===== src/rtl/key_time_setter.sv =====
// Pushbutton front end for the clock display: two-flop sync, debounce,
// press detect and the RUN/SET_HR/SET_MIN/SET_SEC mode FSM.
module key_time_setter #(
  parameter int DEBOUNCE_CYCLES = 1_000_000,
  parameter int CNT_W           = 20
) (
  input  logic       Clk,
  input  logic       Clr,
  input  logic       KEY_MODE,
  input  logic       KEY_INC,
  input  logic       Tick_1s,
  output logic       Run_En,
  output logic       Inc_Hr,
  output logic       Inc_Min,
  output logic       Inc_Sec,
  output logic [1:0] Mode,
  output logic       Blink
);

  typedef enum logic [1:0] {
    RUN     = 2'b00,
    SET_HR  = 2'b01,
    SET_MIN = 2'b10,
    SET_SEC = 2'b11
  } state_e;

  localparam logic [CNT_W-1:0] CNT_MAX =
    CNT_W'(DEBOUNCE_CYCLES - 1);

  // Bit 0 carries KEY_MODE, bit 1 carries KEY_INC.
  logic [1:0]            s1_q, s2_q;
  logic [1:0]            deb_q, deb_d;
  logic [1:0]            prev_q;
  logic [1:0]            press_q, press_d;
  logic [1:0][CNT_W-1:0] cnt_q, cnt_d;

  state_e     state_q, state_d;
  logic       blink_q, blink_d;
  logic [2:0] inc_q, inc_d;

  always_comb begin
    deb_d = deb_q;
    cnt_d = '0;
    for (int k = 0; k < 2; k++) begin
      if (s2_q[k] != deb_q[k]) begin
        if (cnt_q[k] == CNT_MAX) begin
          deb_d[k] = s2_q[k];
        end else begin
          cnt_d[k] = cnt_q[k] + 1'b1;
        end
      end
    end
    press_d = prev_q & ~deb_q;
  end

  always_comb begin
    state_d = state_q;
    blink_d = blink_q;
    inc_d   = 3'b000;
    if (press_q[0]) begin
      case (state_q)
        RUN:     state_d = SET_HR;
        SET_HR:  state_d = SET_MIN;
        SET_MIN: state_d = SET_SEC;
        default: state_d = RUN;
      endcase
      blink_d = 1'b0;
    end else begin
      if (press_q[1]) begin
        case (state_q)
          SET_HR:  inc_d = 3'b100;
          SET_MIN: inc_d = 3'b010;
          SET_SEC: inc_d = 3'b001;
          default: inc_d = 3'b000;
        endcase
      end
      if (state_q == RUN) begin
        blink_d = 1'b0;
      end else if (Tick_1s) begin
        blink_d = ~blink_q;
      end
    end
  end

  always_ff @(posedge Clk or negedge Clr) begin
    if (!Clr) begin
      s1_q    <= 2'b11;
      s2_q    <= 2'b11;
      deb_q   <= 2'b11;
      prev_q  <= 2'b11;
      press_q <= 2'b00;
      cnt_q   <= '0;
      state_q <= RUN;
      blink_q <= 1'b0;
      inc_q   <= 3'b000;
    end else begin
      s1_q    <= {KEY_INC, KEY_MODE};
      s2_q    <= s1_q;
      deb_q   <= deb_d;
      prev_q  <= deb_q;
      press_q <= press_d;
      cnt_q   <= cnt_d;
      state_q <= state_d;
      blink_q <= blink_d;
      inc_q   <= inc_d;
    end
  end

  assign Run_En  = Tick_1s & (state_q == RUN);
  assign Inc_Hr  = inc_q[2];
  assign Inc_Min = inc_q[1];
  assign Inc_Sec = inc_q[0];
  assign Mode    = state_q;
  assign Blink   = blink_q;

endmodule


===== config.mk =====
export PLATFORM = ihp-sg13g2
export DESIGN_NAME = key_time_setter
export DESIGN_NICKNAME = d
export VERILOG_FILES = /design/src/rtl/key_time_setter.sv
export SDC_FILE = /design/constraint.sdc
export NUM_CORES = 1
export LEC_CHECK = 0
export ABC_AREA = 1
export BUFFER_PORTS_ARGS = -buffer_cell sg13g2_buf_2
export CAP_MARGIN = 20
export CORE_AREA = 18 18 97 119
export DETAILED_ROUTE_END_ITERATION = 16
export DIE_AREA = 0 0 115 137
export PLACE_DENSITY_LB_ADDON = 0.1
export SYNTH_ARGS = -nofsm -noshare
export SYNTH_HDL_FRONTEND = slang
export SYNTH_SLANG_ARGS = --single-unit

===== constraint.sdc =====
create_clock -name Clk -period 1.95 [get_ports Clk]
set_input_delay 0.585 -clock Clk [delete_from_list [all_inputs] [get_ports Clk]]
set_output_delay 0.585 -clock Clk [all_outputs]
set_load 0.005 [all_outputs]

; Word-level counts from Yosys, hierarchy flattened
; Cells that the tools add are included.
[word_totals]
reg_bits = 56
input_bits = 5
output_inout_bits = 7
wordCells = 39
[classes]
n_addsub = 2
eq_ne = 7
mux = 11
n_bitwise = 4
reduce_logical = 4
[ops]
columns = cell, count
row1 = two-way mux 20 bit, 4
row2 = "adder 20 x 1 -> 20 bit, second input constant", 2
row3 = "equality test 20 bit, second input constant", 2
row4 = case mux 3 bit (3 select lines), 1
row5 = two-way mux 3 bit, 2
row6 = case mux 2 bit (3 select lines), 1
row7 = "equality test 2 bit, second input constant", 2
row8 = AND reduction 2 bit, 2
row9 = two-way mux 1 bit, 3
row10 = nonzero test 3 bit, 1
row11 = bitwise AND 2 bit, 1
row12 = "equality test 2 x 1 -> 1 bit, second input constant", 1
row13 = zero test 2 bit, 1
row14 = inequality test 1 bit, 2
row15 = NOT 2 bit, 1
row16 = bitwise AND 1 bit, 1
row17 = NOT 1 bit, 1

; Depth between registers and ports, before layout
; Gate-level depths: netlist of run 1.
[logic_depth]
depth_word = 4
depth_mapped = 14
ltp_nobuf = 14

; Worst setup path before layout of run 1
; Ideal clock, no wire load.
[synth_timing]
path_type = register to register
from = register cnt_q[20] in the netlist's numbering
to = register cnt_q[39] in the netlist's numbering
setup_ns = 0.119
arrival_time_ns = 1.436
t_required_ns = 1.831
path_slack_ns = 0.395
stages_incl_launch_ff = 12
path_buffers = 0
synth_period_minus_slack_ns = 1.555
path_cell_list = dfrbpq_1 nand2_2 nor3_2 nand4_1 nor3_2 nand3_1 nor3_2 nand3_1 nor3_2 nand2_2 nand2b_2 nor2b_2
[synth_rtl]
columns = item, line
row1 = from (decl), 35  ; logic [1:0][CNT_W-1:0] cnt_q, cnt_d;
row2 = from (signal assigned), 102  ; cnt_q <= cnt_d;

==> results by group, run 1 <==
Routing
  – Drt drc: 0
  – Routed Metal2 length: roughly 3300 um
  – Vias per cell: a little under 6
  – Vias: 1693
  – Metal3 WL: roughly 2200 um
  – First drt pass iteration count: 4
  – Per-cell routed wire length: slightly below 20 um
  – Final ANT Viol Nets: 0
  – Iter 0 DRT Violations: about 130
  – Metal4 wire length: 70 um
  – DRT Wirelength: 5560 um

Power
  – VDD IR max: around 2900 uV
  – Power Density: approximately 420 mW/mm2
  – Lkg Pwr: roughly 0.2 uW
  – Overall power: between 1500 and 2000 uW

Die
  – IO Pins: 12
  – Die footprint: 0.0158 mm2
  – Core region area: 0.00774 mm2
  – Die Y: 137 um
  – Die W: ~120 um
  – N_taps: 0
  – Core Rows: 26
  – Initial core utilization: 0.566

Setup path
  – CP endpoint kind: register
  – Critical Path, Cell by Cell: nand2_2, nor3_2, nand4_1, nor3_2, nand3_1, nor3_2, nand3_1, buf_4, nor3_2, nand2_2, nand2b_2, nor2b_2
  – Critical Path Max Stage Delay: around 0.21 ns
  – Crit-path most repeated cell: nor3_2
  – Reg2reg setup slack: around 0.14 ns
  – Worst path slowest cell: dfrbpq_1
  – CP Launch Type: register
  – Reg-to-Reg End: cnt_q[39]
  – CP required: slightly above 2 ns
  – FF-to-FF path depth: 12
  – Worst Path Max Fanout: 4
  – WP data arrival: just under 2 ns
  – R2r startpoint: cnt_q[20]
  – Crit path kind: register to register

GRT
  – Global-route Metal4 utilization: 0
  – Metal3 Usage GRT: 0.0747
  – Initial antenna violation count: 0
  – Global-route wire length before repair: a little over 9000 um
  – Top Usage Layer GRT: Metal2
  – Vias in the first global route: 1642
  – GR Layer Usage Metal2: 0.144
  – GRT Util Overall: 0.0532
  – Largest net degree at the start of global routing: 9
  – Overflow after GRT: 0

Logic synthesis
  – Cell with the most instances after synthesis: dfrbpq_1
  – Syn Inst Count: between 200 and 300
  – Synth Warn #: 1
  – Primary FF master, synth: dfrbpq_1
  – Synth top area share: 0.626
  – Top cells by area, synth: dfrbpq_1 63%, nor2_1 8.1%, nor3_1 6.8%, inv_1 4.8%, nand2_1 2.8%
  – Post-Syn Nets: 255
  – Synthesized area per cell: 17.5 um2
  – #FFs+latches synth: between 50 and 60
  – Post-synth cell types: 26
  – Top cell type by total area after synthesis: dfrbpq_1
  – Share of the yosys chip area belonging to registers: 0.626
  – Synth cell count leaders: 56 x dfrbpq_1, 49 x nor2_1, 39 x inv_1, 33 x nor3_1, 17 x nand2_1
  – Synth Cell Area: approximately 0.0044 mm2

Clocking
  – Clock Sinks: 56
  – Max Root-Sink Buffers: 2
  – Post-CTS Setup Repair Bufs: 0
  – Root buffer cell: buf_4
  – H-tree depth: 3
  – Post-CTS Hold Fix Bufs: 0
  – Worst skew pair latency: 0.24 ns
  – CTS tree: built
  – Post_cts resized: 0
  – CTS clock-pin slew for the worst setup and hold paths: about 0.05 ns
  – CTS Buf Count: 9

Cells and area
  – Layout area overhead: 8.66%
  – Finished Layout Cells: between 200 and 300
  – Layout cell share with drive strength beyond 1: 0.135
  – Final #Nets: between 200 and 300
  – ANT cells: 0
  – FILL cells: 406

STA
  – Fin. max-slew vios: 0
  – Tmin final: around 1.8 ns
  – Pins over their fanout limit: 0
  – Hold Fails Final Rpt: 0
  – Rel. slew slack: 0.908
  – Skew final: roughly 0.0049 ns
  – Tcrit/Tclk final: 0.930
  – # setup viols final: 0
  – Slew @ Worst Pin: 0.230 ns
  – Peak Freq: roughly 550 MHz

Placed design
  – Dpl hpwl: between 4000 and 5000 um
  – DP Cell Count: 271
  – Placer Congestion: approximately 0.45
  – Port buffer count: 11

Worst hold path
  – Min-Delay Endpoint: s2_q[0]
  – Hold wc startpoint: s1_q[0]
  – Worst hold path type: register to register
  – Hold Crit Depth: 0

Status
  – Status: completed

Flow run
  – MaxCap Viol Count: 0
==> area by class of cell <==
cell class	instances	area, um2	share of cell area
flip-flops and latches	56	2740	0.576
multi-input cells	153	1410	0.296
repair buffers	32	263	0.0553
inverters	39	212	0.0446
clock buffers	9	131	0.0274
==> cell families (layout without fill, tap and decap cells) <==
| logic type | count (synthesis) | count (layout) | synth area share |
|---|---|---|---|
| mux | 2 | 2 | 0.00829 |
| simple gates | 141 | 141 | 0.287 |
| flops | 56 | 56 | 0.626 |
| xor+xnor | 4 | 4 | 0.0133 |
| buf+inv | 41 | 80 | 0.0518 |
| compound gates | 6 | 6 | 0.0128 |
==> power by group <==
part           switching, uW  internal (uW)  total, uW
Clock                    225            170        395
Sequential              4.65           1560       1560
Combinational           28.7           12.2       40.9
==> registers in the layout (all words and copies together) (netlist names) <==
register  flops
prev_q        2
Mode          2
deb_q         2
s1_q          2
s2_q          2
Blink         1
cnt_q        40
inc_q         3
press_q       2
==> worst max-delay path by stage <==
stage | endpoint | from | cells past startpoint | slack [ns]
2_1_floorplan | cnt_q[39] | cnt_q[20] | 11 | 0.39
3_3_place_gp | cnt_q[39] | cnt_q[20] | 11 | 0.18
3_5_place_dp | cnt_q[39] | cnt_q[20] | 11 | 0.15
4_1_cts | cnt_q[39] | cnt_q[20] | 11 | 0.12
5_1_grt | cnt_q[39] | cnt_q[20] | 12 | -0.006
6_report | cnt_q[39] | cnt_q[20] | 12 | 0.14
==> per-stage QoR <==
step,setup WS (ns),setup TNS [ns],util,hold WS (ns),cell area (um2)
floorplan,0.395,0,-,0.184,4380
global placement,0.182,0,0.589,0.185,4560
detailed placement,0.147,0,0.589,0.187,4560
CTS,0.124,0,0.606,0.205,4690
global route,-0.00612,-0.0101,0.615,0.214,4760
finish,0.137,0,0.615,0.201,4760
==> critical path, delay by kind of cell (launching register included) <==
kind,cells,cell delay [ns]
buf+inv,1,0.10
flops,1,0.21
simple gates,11,1.40
==> layout by cell type (no fill, tap or decap), types with 2 or more instances in the layout <==
master     n
inv_1     39
mux2_1     2
dfrbpq_1  56
nand2_2    4
a21oi_1    2
nand4_1    4
nand2_1   17
nor3_2     6
nor2b_2    3
nor2_1    49
buf_2     13
nand3_1    8
buf_1     18
nor2b_1    4
nor4_1     5
o21ai_1    3
nor2_2     2
xor2_1     3
nor3_1    33
buf_4     10
==> metal layers <==
metal | vias to the layer above | share of wire
Metal5 | - | 0
Metal4 | 0 | 0.013
Metal3 | 32 | 0.40
Metal2 | 734 | 0.59
Metal1 | 927 | -
(Power assumes the default switching activity.)
==> run 2: changes to the inputs <==
==> constraint.sdc (replaced) <==
create_clock -name Clk -period 1.95 [get_ports Clk]
set_input_delay 0 -clock Clk [delete_from_list [all_inputs] [get_ports Clk]]
set_output_delay 0 -clock Clk [all_outputs]
set_load 0.005 [all_outputs]
==> results by group, run 2 (synthesis results as in run 1) <==
Cells and area
  – Layout cell share with drive strength beyond 1: 0.125 (-0.00995)
  – Top reg by flops: cnt_q
  – Most frequent cells in the layout: 56 x dfrbpq_1, 49 x nor2_1, 39 x inv_1
  – Commonest non-fill, non-tap cell in the layout: dfrbpq_1
  – Final core occ: 0.617 (+0.00235)
  – Top flop regs: cnt_q: 40 flops, inc_q: 3 flops
  – Max reg flops: 40 (unchanged)
  – Final #Nets: 295 (-0.34%)
  – ANT cells: 0 (unchanged)
  – Layout area overhead: 9.07%
  – Fin area: 0.00478 mm2 (+0.38%)

Setup path
  – CP Launch Type: register
  – CP required: 2.07 ns (about the same)
  – Crit path kind: register to register
  – CP bufs+invs: 0 (-1)
  – CP delay by family, top: simple AND/OR/NAND/NOR gates
  – Worst Path Max Fanout: 4 (unchanged)
  – CP endpoint kind: register
  – Critical Path, Cell by Cell: nand2_2, nor3_2, nand4_1, nor3_2, nand3_1, nor3_2, nand3_1, nor3_2, nand2_2, nand2b_2, nor2b_2
  – Worst path slowest cell: dfrbpq_1
  – Critical Path Max Stage Delay: 0.21 ns (about the same)
  – WP data arrival: 1.88 ns (-0.05 ns)
  – Crit-path most repeated cell: nor3_2

Routing
  – Metal3 WL: 2110 um (-4.3%)
  – Final ANT Viol Nets: 0 (unchanged)
  – Vias: 1653 (-2.4%)
  – DR top layer: Metal4
  – DRT Wirelength: 5520 um (-0.86%)
  – Routed Metal2 length: 3390 um (+3.2%)
  – Vias per cell: 5.74 (-2.0%)
  – Iter 0 DRT Violations: 75 (-40%)
  – First drt pass iteration count: 4 (unchanged)
  – Per-cell routed wire length: 19.2 um (-0.52%)
  – Drt drc: 0 (unchanged)
  – Metal4 wire length: 12 um (-83%)

Clocking
  – H-tree depth: 3 (unchanged)
  – Root buffer cell: buf_4
  – Worst skew pair latency: 0.23 ns (about the same)
  – CTS tree: built
  – CTS Buf Count: 9 (unchanged)
  – Post_cts resized: 0 (unchanged)
  – Clock Sinks: 56 (unchanged)
  – Max Root-Sink Buffers: 2 (unchanged)
  – CTS clock-pin slew for the worst setup and hold paths: 0.05 ns (about the same)

Flow run
  – MaxCap Viol Count: 0 (unchanged)

STA
  – Fin. max-slew vios: 0 (unchanged)
  – Peak Freq: 567 MHz (+2.7%)
  – Rel. slew slack: 0.908 (about the same)
  – Tcrit/Tclk final: 0.905 (-0.0246)
  – Slew @ Worst Pin: 0.230 ns (+0.0000861 ns)
  – RSZ-0062 raised after global routing: true
  – Hold_ws: 0.201 ns (-0.000434 ns)
  – Hold Fails Final Rpt: 0 (unchanged)
  – Pins over their fanout limit: 0 (unchanged)
  – # setup viols final: 0 (unchanged)
  – Tmin final: 1.76 ns (-0.0479 ns)
  – Skew final: 0.00377 ns (-0.00116 ns)

GRT
  – Vias in the first global route: 1711 (+4.2%)
  – Initial antenna violation count: 0 (unchanged)
  – Global-route wire length before repair: 9350 um (+0.15%)
  – Overflow after GRT: 0 (unchanged)
  – Largest net degree at the start of global routing: 9 (unchanged)
  – GRT Util Overall: 0.0521 (-0.00110)

Worst hold path
  – Worst hold path type: register to register

Die
  – Core region area: 0.00774 mm2 (unchanged)
  – Die W: 115 um (unchanged)
  – IO Pins: 12 (unchanged)
  – Initial core utilization: 0.566 (unchanged)
  – Die footprint: 0.0158 mm2 (unchanged)
  – Die Y: 137 um (unchanged)
  – N_taps: 0 (unchanged)
  – Core Rows: 26 (unchanged)

Power
  – Clock power frac: 0.196 (-0.002)
  – Psw: 256 uW (-1.1%)
  – Power Density: 418 mW/mm2 (-0.36%)
  – Overall power: 2000 uW (about the same)
  – Switching Fraction: 0.128 (-0.00143)
  – Logic gate share of total power: 0.023 (+0.003)
  – VDD IR max: 4780 uV (+64%)
  – Sequential share of power: 0.781 (about the same)
  – Lkg Pwr: 0.203 uW (-0.42%)
  – Pint: 1740 uW (+0.19%)

Placed design
  – Port buffer count: 11 (unchanged)
  – Dpl hpwl: 4050 um (-0.62%)
  – Placer Congestion: 0.453 (+0.15%)
  – Placed inst area: 0.00454 mm2 (-0.40%)

Status
  – Status: completed
-- run 2: final cells by class --
cell class,count,area [um2]
multi-input combinational,153,1410
inverter,39,212
fill,402,2960
timing repair buffer,31,281
clock buffer,9,131
sequential,56,2740
-- run 2: what timing repair did --
item                                   CTS  global route
endpoints found under the hold margin    6             0
setup buffers                            0             6
setup endpoints to repair                0             6
hold buffers                             4             0
-- run 2: through the flow --
stage / setup TNS, ns / worst slack [ns] / cells
finish: 0 / 0.185 / 288
global route: -0.0306 / -0.0264 / 288
global placement: 0 / 0.192 / 269
floorplan: 0 / 0.395 / 250
CTS: 0 / 0.159 / 282
detailed placement: 0 / 0.171 / 269
-- run 2: path summary, 6_finish.rpt --
| check | endpoint | start | cells past startpoint | slack [ns] |
|---|---|---|---|---|
| max | cnt_q[39] | cnt_q[20] | 11 | 0.19 |
| min | s2_q[0] | s1_q[0] | 0 | 0.20 |
| max reg2reg | cnt_q[39] | cnt_q[20] | 11 | 0.19 |
| min reg2reg | s2_q[0] | s1_q[0] | 0 | 0.20 |
| max in group asynchronous | Blink | Clr | 4 | 1.09 |
| min in group asynchronous | cnt_q[35] | Clr | 2 | 0.34 |
-- run 2: power groups by stage --
| stage | clock [uW] | combinational (uW) | sequential, uW |
|---|---|---|---|
| finish | 392 | 45.0 | 1560 |
| global placement | 0 | 40.5 | 1580 |
| detailed placement | 0 | 40.5 | 1580 |
| CTS | 402 | 45.7 | 1560 |
| floorplan | 0 | 14.8 | 1580 |
| global route | 440 | 50.7 | 1560 |
-- run 2: layer usage --
| layer | up-vias | GRT usage |
|---|---|---|
| Metal1 | 933 | - |
| Metal2 | 716 | 0.140 |
| Metal5 | - | 0 |
| Metal3 | 4 | 0.0733 |
| Metal4 | 0 | 0 |
-- run 2: worst reg2reg max path, stage by stage, from the launching register on --
cell and delay (ns):
dfrbpq_1 0.21, nand2_2 0.08, nor3_2 0.14, nand4_1 0.18, nor3_2 0.17, nand3_1 0.17, nor3_2 0.13, nand3_1 0.18
nor3_2 0.18, nand2_2 0.08, nand2b_2 0.03, nor2b_2 0.09
==> run 3: changes to the inputs <==
--- a/config.mk
+++ b/config.mk
@@ -8,9 +8,9 @@
 export ABC_AREA = 1
 export BUFFER_PORTS_ARGS = -buffer_cell sg13g2_buf_2
 export CAP_MARGIN = 20
-export CORE_AREA = 18 18 97 119
+export CORE_AREA = 18 18 113 139
 export DETAILED_ROUTE_END_ITERATION = 16
-export DIE_AREA = 0 0 115 137
+export DIE_AREA = 0 0 131 157
 export PLACE_DENSITY_LB_ADDON = 0.1
 export SYNTH_ARGS = -nofsm -noshare
 export SYNTH_HDL_FRONTEND = slang
==> results by group, run 3 (synthesis results as in run 1) <==
Routing
  – DRT Wirelength: 5750 um (+4.2%)
  – Vias: 1676 (+1.4%)
  – Metal4 wire length: 10 um (-17%)
  – Drt drc: 0 (unchanged)
  – First drt pass iteration count: 3 (-1)
  – Per-cell routed wire length: 19.4 um (+1.0%)
  – Metal3 WL: 2430 um (+15%)
  – Vias per cell: 5.64 (-1.7%)
  – Final ANT Viol Nets: 0 (unchanged)
  – Iter 0 DRT Violations: 37 (-51%)
  – Routed Metal2 length: 3300 um (-2.7%)

STA
  – Slew @ Worst Pin: 0.225 ns (-0.00430 ns)
  – RSZ-0062 raised after global routing: true
  – Rel. slew slack: 0.910 (+0.00172)
  – Pins over their fanout limit: 0 (unchanged)
  – Peak Freq: 553 MHz (-2.3%)
  – Tmin final: 1.81 ns (+0.0421 ns)
  – Skew final: 0.00391 ns (+0.000144 ns)
  – Hold_ws: 0.201 ns (+0.0000750 ns)
  – Tcrit/Tclk final: 0.927 (+0.0216)
  – # setup viols final: 0 (unchanged)
  – Hold Fails Final Rpt: 0 (unchanged)
  – Fin. max-slew vios: 0 (unchanged)

Cells and area
  – Layout cell share with drive strength beyond 1: 0.131 (+0.00631)
  – Commonest non-fill, non-tap cell in the layout: dfrbpq_1
  – Layout area overhead: 10.7%
  – Most frequent cells in the layout: 54 x dfrbpq_1, 49 x nor2_1, 39 x inv_1
  – Max reg flops: 40 (unchanged)
  – Final core occ: 0.438 (-0.180)
  – Area of the multi-input gates: 0.00141 mm2 (+0.26%)
  – Top flop regs: cnt_q: 40 flops, inc_q: 3 flops
  – Fin area: 0.00485 mm2 (+1.5%)
  – Register area: 0.00275 mm2 (+0.13%)
  – Top reg by flops: cnt_q
  – ANT cells: 0 (unchanged)
  – Final #Nets: 304 (+3.1%)
  – FILL cells: 680 (+69%)

Placed design
  – Placed inst area: 0.00454 mm2 (unchanged)
  – Dpl hpwl: 4070 um (+0.43%)
  – Placer Congestion: 0.459 (+1.3%)
  – Port buffer count: 11 (unchanged)

Setup path
  – Worst Path Max Fanout: 4 (unchanged)
  – Worst Setup EP: cnt_q[39]
  – CP required: 2.07 ns (about the same)
  – Worst path depth: 11 (unchanged)
  – CP Launch Type: register
  – Setup crit start: cnt_q[20]
  – Reg2reg setup slack: 0.14 ns (-0.04 ns)
  – Worst path slowest cell: dfrbpq_2
  – CP bufs+invs: 0 (unchanged)
  – Reg-to-Reg End: cnt_q[39]
  – WP data arrival: 1.93 ns (+0.05 ns)
  – CP endpoint kind: register
  – CP delay by family, top: simple AND/OR/NAND/NOR gates
  – R2r startpoint: cnt_q[20]
  – FF-to-FF path depth: 11 (unchanged)
  – Critical Path, Cell by Cell: nand2_2, nor3_2, nand4_1, nor3_2, nand3_1, nor3_2, nand3_1, nor3_2, nand2_2, nand2b_2, nor2b_2
  – Crit path kind: register to register
  – Crit-path most repeated cell: nor3_2
  – Critical Path Max Stage Delay: 0.21 ns (about the same)

Clocking
  – CTS Buf Count: 9 (unchanged)
  – CTS clock-pin slew for the worst setup and hold paths: 0.05 ns (about the same)
  – H-tree depth: 3 (unchanged)
  – Root buffer cell: buf_4
  – Worst skew pair latency: 0.24 ns (about the same)
  – Max Root-Sink Buffers: 2 (unchanged)
  – CTS tree: built
  – Clock Sinks: 56 (unchanged)

Flow run
  – MaxCap Viol Count: 0 (unchanged)

Power
  – Lkg Pwr: 0.404 uW (+99%)
  – Power Density: 415 mW/mm2 (-0.75%)
  – Sequential share of power: 0.776 (-0.005)
  – Clock power frac: 0.202 (+0.006)
  – Pint: 1740 uW (about the same)
  – VDD IR max: 2670 uV (-44%)
  – Logic gate share of total power: 0.022 (about the same)
  – Switching Fraction: 0.134 (+0.00627)
  – Psw: 270 uW (+5.7%)

Die
  – Die W: 131 um (+14%)
  – Die Y: 157 um (+15%)
  – Core region area: 0.0111 mm2 (+43%)
  – Initial core utilization: 0.395 (-0.171)
  – Die footprint: 0.0206 mm2 (+31%)
  – N_taps: 0 (unchanged)
  – Core Rows: 31 (+19%)
  – IO Pins: 12 (unchanged)

GRT
  – Largest net degree at the start of global routing: 9 (unchanged)
  – Initial antenna violation count: 0 (unchanged)
  – GRT Util Overall: 0.0425 (-0.00959)
  – Global-route wire length before repair: 9740 um (+4.2%)
  – Vias in the first global route: 1693 (-1.1%)
  – Overflow after GRT: 0 (unchanged)

Status
  – Status: completed

Worst hold path
  – Worst hold path type: register to register
[run 3: final cells by class]
type                    count  area share
clock buffers               9      0.0269
inverters                  39      0.0438
multi-input cells         153       0.291
flip-flops and latches     56       0.566
repair buffers             40      0.0715
[run 3: how the worst min path moves through the flow]
| stage | cells past startpoint | slack, ns | endpoint | start |
|---|---|---|---|---|
| 4_1_cts | 0 | 0.20 | s2_q[1] | s1_q[1] |
| 5_1_grt | 0 | 0.21 | s2_q[1] | s1_q[1] |
| 3_3_place_gp | 2 | 0.11 | s1_q[0] | KEY_MODE |
| 3_5_place_dp | 2 | 0.11 | s1_q[0] | KEY_MODE |
| 2_1_floorplan | 1 | 0.05 | s1_q[0] | KEY_MODE |
| 6_report | 0 | 0.20 | s2_q[0] | s1_q[0] |
[run 3: metrics by stage]
step | setup WS [ns] | cells | setup TNS [ns] | total power (uW)
6_report | 0.143 | 297 | 0 | 2010
3_5_place_dp | 0.131 | 269 | 0 | 1620
3_3_place_gp | 0.150 | 269 | 0 | 1620
2_1_floorplan | 0.395 | 250 | 0 | 1600
4_1_cts | 0.107 | 282 | 0 | 2030
5_1_grt | -0.0218 | 297 | -0.0407 | 2080
[run 3: routing by layer]
metal | share of wire | vias up | GRT usage
Metal1 | - | 951 | -
Metal2 | 0.57 | 721 | 0.114
Metal3 | 0.42 | 4 | 0.0632
Metal4 | 0.0017 | 0 | 0
Metal5 | 0 | - | 0
[run 3: power groups by stage]
stage	Sequential [uW]	Combinational (uW)	Clock, uW
after global routing	1560	51.6	466
final	1560	45.0	407
after floorplan	1580	14.8	0
after CTS	1560	46.5	425
after global placement	1580	42.0	0
after detailed placement	1580	41.4	0
[run 3: what timing repair did]
item | CTS | global route
hold buffers | 4 | 0
setup buffers | 0 | 15
endpoints found under the setup margin | 0 | 6
gates resized for setup | 0 | 3
hold endpoints to repair | 5 | 0
